[config.mk]
export PLATFORM = ihp-sg13g2
export DESIGN_NAME = pc_branch_sequencer
export DESIGN_NICKNAME = d
export VERILOG_FILES = /design/src/rtl/pc_branch_sequencer.sv
export SDC_FILE = /design/constraint.sdc
export NUM_CORES = 1
export LEC_CHECK = 0
export BUFFER_PORTS_ARGS = -buffer_cell sg13g2_buf_2
export CAP_MARGIN = 20
export CORE_MARGIN = 20
export CORE_UTILIZATION = 59
export DETAILED_ROUTE_END_ITERATION = 16
export PLACE_DENSITY_LB_ADDON = 0.2
export SETUP_SLACK_MARGIN = 0.1
export SLEW_MARGIN = 20
export SYNTH_ARGS = -nofsm -noshare
export SYNTH_HDL_FRONTEND = slang
export SYNTH_SLANG_ARGS = --single-unit
[constraint.sdc]
create_clock -name clock -period 4.19 [get_ports clock]
set_input_delay 0.419 -clock clock [delete_from_list [all_inputs] [get_ports clock]]
set_output_delay 0.419 -clock clock [all_outputs]
set_load 0.01 [all_outputs]
[src/rtl/pc_branch_sequencer.sv]
// ---------------------------------------------------------------------------
// pc_branch_sequencer
//
// Multi-cycle program-counter sequencer for a CBZ / CBNZ / B capable core.
// Each instruction walks FETCH -> EXEC -> UPDATE. After reset a single IDLE
// cycle precedes the first FETCH.
//
// Handshakes (one rule for both): a transfer happens on the rising clock
// edge where the sequencer is in the waiting state and the partner's flag is
// high. In FETCH, fetch_req is the valid and imem_ready is the ready. In
// EXEC, exec_valid marks Zero/branch controls/SEout as valid and the
// sequencer is always ready. A flag seen outside its own state is ignored.
//
// Ports
//   clock          system clock, all state moves on the rising edge
//   reset          asynchronous, active-high
//   Branch         CBZ  : taken when Zero = 1
//   BranchNZ       CBNZ : taken when Zero = 0
//   UncondBranch   B    : always taken
//   Zero           ALU zero flag, valid with exec_valid
//   SEout[63:0]    sign-extended word offset of the branch
//   exec_valid     RF/ALU result valid this cycle
//   imem_ready     instruction memory accepted the fetch at PC
//   PC[63:0]       current program counter
//   fetch_req      instruction request at PC (FETCH only)
//   branch_taken   one-cycle pulse in UPDATE when a taken branch commits
//   instr_count    retired-instruction counter, wraps at 2^32
//   state_dbg[1:0] current FSM state for observation
// ---------------------------------------------------------------------------
module pc_branch_sequencer #(
    parameter logic [63:0] RESET_PC = 64'h0
) (
    input  logic        clock,
    input  logic        reset,
    input  logic        Branch,
    input  logic        BranchNZ,
    input  logic        UncondBranch,
    input  logic        Zero,
    input  logic [63:0] SEout,
    input  logic        exec_valid,
    input  logic        imem_ready,
    output logic [63:0] PC,
    output logic        fetch_req,
    output logic        branch_taken,
    output logic [31:0] instr_count,
    output logic [1:0]  state_dbg
);

    typedef enum logic [1:0] {
        IDLE   = 2'd0,
        FETCH  = 2'd1,
        EXEC   = 2'd2,
        UPDATE = 2'd3
    } state_t;

    state_t      state_q, state_d;
    logic [63:0] pc_q, pc_d;
    logic [63:0] target_q, target_d;
    logic        taken_q, taken_d;
    logic [31:0] instr_count_q, instr_count_d;
    logic        taken_now;

    // Several controls may be asserted at once; they simply OR together.
    assign taken_now = UncondBranch | (Branch & Zero) | (BranchNZ & ~Zero);

    always_comb begin
        state_d       = state_q;
        pc_d          = pc_q;
        target_d      = target_q;
        taken_d       = taken_q;
        instr_count_d = instr_count_q;
        fetch_req     = 1'b0;
        branch_taken  = 1'b0;

        case (state_q)
            IDLE: begin
                state_d = FETCH;
            end
            FETCH: begin
                fetch_req = 1'b1;
                if (imem_ready) begin
                    state_d = EXEC;
                end
            end
            EXEC: begin
                if (exec_valid) begin
                    taken_d  = taken_now;
                    // Word offset to byte offset; wraps modulo 2^64, so a
                    // negative SEout gives a backward target.
                    target_d = pc_q + (SEout << 2);
                    state_d  = UPDATE;
                end
            end
            UPDATE: begin
                branch_taken  = taken_q;
                pc_d          = taken_q ? target_q : pc_q + 64'd4;
                instr_count_d = instr_count_q + 32'd1;
                taken_d       = 1'b0;
                state_d       = FETCH;
            end
            default: begin
                state_d = IDLE;
            end
        endcase
    end

    // Outputs are decoded from state, so the async reset clears fetch_req
    // and branch_taken immediately along with the state.
    always_ff @(posedge clock or posedge reset) begin
        if (reset) begin
            state_q       <= IDLE;
            pc_q          <= RESET_PC;
            target_q      <= 64'd0;
            taken_q       <= 1'b0;
            instr_count_q <= 32'd0;
        end else begin
            state_q       <= state_d;
            pc_q          <= pc_d;
            target_q      <= target_d;
            taken_q       <= taken_d;
            instr_count_q <= instr_count_d;
        end
    end

    assign PC          = pc_q;
    assign instr_count = instr_count_q;
    assign state_dbg   = state_q;

endmodule

==> results.py, run 1 <==
metrics = {
    "run_status": {
        "status": "finished, violations left",
        "violations": "max-fanout violations",
    },
    "critical_path": {
        "criticalPathCategory": "reg2reg",
        "reg2reg_from": "PC[2]",
        "cp.arrival_ns": 3.27,
        "crit_fanout": 7,
        "cp.required_ns": 4.43,
        "endpoint_kind": "register",
        "critPathLaunchType": "register",
        "startpoint": "PC[2]",
    },
    "clock_network": {
        "cts.reportedPaths.clkPinSlew_ns": 0.03,
        "clock-root-buffer": "buf_8",
        "clkSinkCount": 163,
        "postCtsHoldBufs": 0,
        "cts_inserted_buffers": 49,
        "cts_buffer_depth": 3,
        "h-tree-depth": 5,
        "cts_setup_buffers": 0,
        "cts_tree": "built",
        "post_cts_resize_count": 0,
        "insertion_delay_ns": 0.37,
    },
    "logic_synthesis": {
        "yosys_warnings": 1,
        "ys.flop_type": "dfrbpq_1",
        "synth_nets": 1591,
        "syn_area_um2": 20870,
        "ys_types": 33,
        "syn_area_per_cell_um2": 13.74,
        "yosysSeqAreaShare_pct": 38.26,
        "ys_ff_latch": 163,
        "synthCells": 1519,
    },
    "placement": {
        "place.gp.congestion": 0.5297,
        "io_buffers": 169,
        "detailed_place_hpwl_mm": 35.92,
        "place_area_um2": 22230,
    },
    "floorplan": {
        "die-width_um": 228.1,
        "core-area_um2": 34760,
        "rows": 49,
        "start_util_pct": 60.04,
        "ioPinCount": 172,
        "die_area_um2": 52020,
        "dieHeight_um": 228.1,
        "tap_cells": 0,
    },
    "grt": {
        "grt_max_degree": 17,
        "grt_pass1_wl_mm": 71.01,
        "overflow": 0,
        "grtUsageTotal_pct": 11.43,
        "grt_pass1_vias": 10880,
        "grt_antenna_before_repair": 0,
    },
    "hold_path": {
        "hold_class": "in2reg",
        "min-delay-start": "imem_ready",
    },
    "sta": {
        "finalMaxSlewViolations": 0,
        "drv_fanout": 1,
        "max_slew.worst_pin.slew_ns": 0.6083,
        "fmax_ghz": 0.3302,
        "setup_viol": 0,
        "hold_violations": 0,
        "post-route-min-period_ns": 3.029,
        "clock_skew_ns": 0.007382,
        "tns_ns": 0,
        "holdWs_ns": 0.2032,
        "maxSlewHeadroom_pct": 75.74,
        "rsz0062_at_grt": "false",
        "finalCritPeriodShare_pct": 72.29,
    },
    "pwr": {
        "ir_drop_mv": 4.735,
        "powerDensity_nw_per_um2": 317.9,
        "power.leakage_uw": 0.8163,
    },
    "cells_and_area": {
        "antennaDiodeCount": 0,
        "area_growth_pct": 13.81,
        "fin_nets": 1797,
        "final_common_cell": "o21ai_1",
        "drive_gt1_share_pct": 12.98,
        "stdcell_area_um2": 23750,
        "postLayoutCoreUtil_pct": 68.33,
        "final_cell_mix": "o21ai_1, nand2_1, buf_2, dfrbpq_1, buf_1",
    },
    "detailed_routing": {
        "routed_via_density": 6.417,
        "drtIter0Drc": 671,
        "drt-metal2-wl_mm": 22.71,
        "dr_total_vias": 11080,
        "drt_pass1_iterations": 5,
        "post_drt_wl_per_cell_um": 26.15,
        "route.metal4.wl_mm": 2.168,
        "wl_mm": 45.13,
        "wl_metal3_mm": 20.22,
        "drc": 0,
        "detail-route-antenna-nets": 0,
    },
    "flow_run": {
        "maxCapViolations": 0,
    },
}
[kinds of logic (layout without fill, tap and decap cells)]
group           count (synthesis)  after routing  synth area share (%)
mux                            12             12                 1.043
simple gates                  547            547                 22.55
buf+inv                       209            416                 7.025
flops                         163            163                 38.26
xor+xnor                      153            153                 10.64
compound gates                435            435                 20.47
[path summary, 6_finish.rpt]
check,end,slack [ns],cells past startpoint
worst min-delay path,state_dbg[0],0.20,2
worst min register to register,instr_count[31],0.28,1
worst max-delay path,PC[63],1.16,15
max in group asynchronous,target_q[12],2.69,6
worst max register to register,PC[63],1.16,15
min in group asynchronous,instr_count[20],0.44,2
[where the power goes]
group	internal, µW	total (µW)	switching [µW]
Sequential	2870	3250	377
Clock	1130	1660	523
Combinational	1060	2640	1590
[critical path, cell delays in order (launching register included)]
cell and delay [ns]:
dfrbpq_1 0.23, buf_1 0.15, and3_1 0.16, and4_1 0.22, and3_1 0.26, nand4_1 0.21, nor2_1 0.26, and4_1 0.26
nand4_1 0.23, nor4_2 0.20, and4_1 0.23, and2_1 0.15, nand2_1 0.08, nor4_1 0.12, a21oi_1 0.06, o21ai_1 0.08
[layout make-up]
class / instances / area (µm²)
Clock buffer: 49 / 1504
Clock inverter: 3 / 16.33
Fill cell: 1785 / 11010
Inverter: 67 / 364.7
Multi-Input combinational cell: 1147 / 11420
Sequential cell: 163 / 7985
Timing Repair Buffer: 297 / 2462
[state kept, by name, indices dropped and copies added, names as in the netlist]
name and flops:
target_q 64, state_dbg 2, taken_q 1, instr_count 32, PC 64
[stage by stage]
step | instances | power (µW) | setup WS, ns
5_1_grt | 1726 | 8004 | 0.8581
6_report | 1726 | 7552 | 1.161
4_1_cts | 1726 | 7558 | 1.137
2_1_floorplan | 1519 | 5092 | 0.7901
3_3_place_gp | 1674 | 5807 | 1.152
3_5_place_dp | 1674 | 5886 | 1.107
[synth_stat cells (16+ instances only)]
| master | number | area share [%] |
|---|---|---|
| inv_1 | 67 | 1.7 |
| o21ai_1 | 230 | 10 |
| a21o_1 | 29 | 1.8 |
| nand3_1 | 42 | 1.8 |
| buf_1 | 130 | 4.5 |
| nand2b_1 | 34 | 1.5 |
| a21oi_1 | 95 | 4.1 |
| nor3_1 | 43 | 1.9 |
| nand2_1 | 172 | 6.0 |
| xnor2_1 | 103 | 7.2 |
| nor2_1 | 111 | 3.9 |
| dfrbpq_1 | 163 | 38 |
| or2_1 | 16 | 0.70 |
| a221oi_1 | 21 | 1.5 |
| and2_1 | 42 | 1.8 |
| a22oi_1 | 60 | 3.1 |
| xor2_1 | 50 | 3.5 |
[layer usage]
metal	part of all wire, %	GRT usage (%)	vias to the layer above
Metal1	-	-	5713
Metal3	45	18.28	344
Metal2	50	28.15	5014
Metal4	4.8	0.3912	4
Metal5	0.060	0	-
(Power assumes the default switching activity.)
==> run 2: changes to the inputs <==
Clock period 4.19 ns to 3 ns, I/O delays scaled along.
==> results.py, run 2 (synthesis results as in run 1) <==
metrics = {
    "sta": {
        "finalMaxSlewViolations": 0,
        "hold_violations": 0,
        "clock_skew_ns": 0.009171,
        "finalCritPeriodShare_pct": 91.40,
        "holdWs_ns": 0.07437,
        "setup_viol": 0,
        "maxSlewHeadroom_pct": 84.85,
        "rsz0062_at_grt": "true",
        "drv_fanout": 1,
        "fmax_ghz": 0.3647,
        "post-route-min-period_ns": 2.742,
        "max_slew.worst_pin.slew_ns": 0.3798,
        "tns_ns": 0,
    },
    "clock_network": {
        "h-tree-depth": 5,
        "cts.reportedPaths.clkPinSlew_ns": 0.03,
        "insertion_delay_ns": 0.37,
        "cts_buffer_depth": 3,
        "clock-root-buffer": "buf_8",
        "clkSinkCount": 163,
        "cts_inserted_buffers": 49,
        "cts_tree": "built",
    },
    "critical_path": {
        "cp.required_ns": 3.23,
        "slowest_stage": "dfrbpq_1",
        "cp.arrival_ns": 2.98,
        "startpoint": "PC[3]",
        "critical_path.max_stage_delay_ns": 0.27,
        "critPathLaunchType": "register",
        "cpMostUsedCell": "and4_1",
        "criticalPathCategory": "reg2reg",
        "path_cells": "and3_1 -> and4_1 -> and3_1 -> nand4_1 -> buf_2 -> nor2_1 -> and4_1 -> nand4_1 -> buf_2 -> nor4_2 -> and4_1 -> and2_1 -> nand2_1 -> nor4_1 -> a21oi_1 -> o21ai_1",
        "reg2reg_from": "PC[3]",
        "endpoint_kind": "register",
        "rrSetupSlack_ns": 0.26,
        "crit_fanout": 8,
    },
    "flow_run": {
        "maxCapViolations": 0,
    },
    "pwr": {
        "switching_share_pct": 33.34,
        "power.leakage_uw": 0.8119,
        "power.switching_uw": 3541,
        "pwr-share-clk_pct": 22.0,
        "ir_drop_mv": 9.621,
        "p_int_uw": 7080,
        "pwr-share-comb_pct": 35.2,
        "power_frac_seq_pct": 42.9,
        "powerDensity_nw_per_um2": 444.5,
    },
    "grt": {
        "overflow": 0,
        "grt_pass1_vias": 10880,
        "grt_max_degree": 17,
        "grt_antenna_before_repair": 0,
        "grt_pass1_wl_mm": 72.14,
        "grtUsageTotal_pct": 11.63,
    },
    "cells_and_area": {
        "final_cell_mix": "o21ai_1, buf_2, nand2_1, dfrbpq_1, buf_1",
        "final_common_cell": "o21ai_1",
        "fin_nets": 1813,
        "area_growth_pct": 14.49,
        "multi_input_area_um2": 11440,
        "drive_gt1_share_pct": 13.32,
        "antennaDiodeCount": 0,
        "seq_area_um2": 7985,
        "n_fill_cell": 1785,
    },
    "placement": {
        "place.gp.congestion": 0.5298,
        "io_buffers": 169,
        "detailed_place_hpwl_mm": 36.48,
    },
    "detailed_routing": {
        "post_drt_wl_per_cell_um": 26.61,
        "dr_total_vias": 11310,
        "wl_mm": 46.35,
        "routed_via_density": 6.492,
        "drc": 0,
        "detail-route-antenna-nets": 0,
        "drtIter0Drc": 653,
        "drt_pass1_iterations": 5,
    },
    "floorplan": {
        "die_area_um2": 52020,
        "ioPinCount": 172,
        "core-area_um2": 34760,
        "die-width_um": 228.1,
        "dieHeight_um": 228.1,
        "rows": 49,
        "tap_cells": 0,
        "start_util_pct": 60.04,
    },
    "run_status": {
        "violations": "max-fanout violations",
        "status": "finished, violations left",
    },
    "hold_path": {
        "min-delay-start": "imem_ready",
        "hold_class": "in2reg",
    },
}
## run 2: cell count changes in the layout (fill, tap and decap cells not counted), sizes merged
| cell | delta |
|---|---|
| buf | +16 |
## run 2: final cells by class
class / instances / share of cell area, %
multi-input cells: 1147 / 47.87
clock inverters: 3 / 0.06834
clock buffers: 49 / 6.295
flip-flops and latches: 163 / 33.42
inverters: 67 / 1.534
repair buffers: 313 / 10.82
## run 2: path summary, 6_finish.rpt
kind                                end  cells after the start
max                              PC[63]                     16
min                        state_dbg[0]                      2
max reg2reg                      PC[63]                     16
min reg2reg                 target_q[3]                      2
max in group asynchronous  target_q[18]                      5
min in group asynchronous         PC[1]                      2
## run 2: power groups by stage
| stage | clock network [µW] | registers (µW) | logic (µW) |
|---|---|---|---|
| global placement | 0 | 4550 | 3590 |
| floorplan | 0 | 4310 | 2780 |
| detailed placement | 0 | 4570 | 3670 |
| finish | 2330 | 4550 | 3740 |
| CTS | 2330 | 4550 | 3710 |
| global route | 2430 | 4630 | 4140 |
## run 2: critical path, delay by kind of cell (launching register included)
family                 cells  cell delay (ns)
DFF                        1             0.27
AOI/OAI and AO/OA          2             0.15
and+or+nand+nor           12             1.95
buffers and inverters      2             0.25
## run 2: through the flow
stage | area (µm²) | util, % | total power, µW | setup WS, ns | instances
finish | 23900 | 68.74 | 10620 | 0.2579 | 1742
global route | 23900 | 68.74 | 11210 | 0.06589 | 1742
global placement | 22300 | 64.14 | 8135 | 0.2871 | 1682
floorplan | 20870 | - | 7094 | 0.2858 | 1519
CTS | 23820 | 68.51 | 10590 | 0.1193 | 1734
detailed placement | 22300 | 64.14 | 8244 | 0.1269 | 1682
## run 2: routing by layer
metal	up-vias	GRT usage [%]	wire (µm)	share of wire, %
Metal2	5194	29.06	23620	51
Metal1	5768	-	-	-
Metal4	2	0	1901	4.1
Metal5	-	0	11	0.024
Metal3	345	18.59	20810	45
## run 2: repair_timing
item / in CTS / in global routing
gates resized for setup: 0 / 3
pin swaps: 1 / 6
setup endpoints to repair: 1 / 9
hold buffers: 0 / 0
setup buffers: 0 / 8
gates cloned: 0 / 0
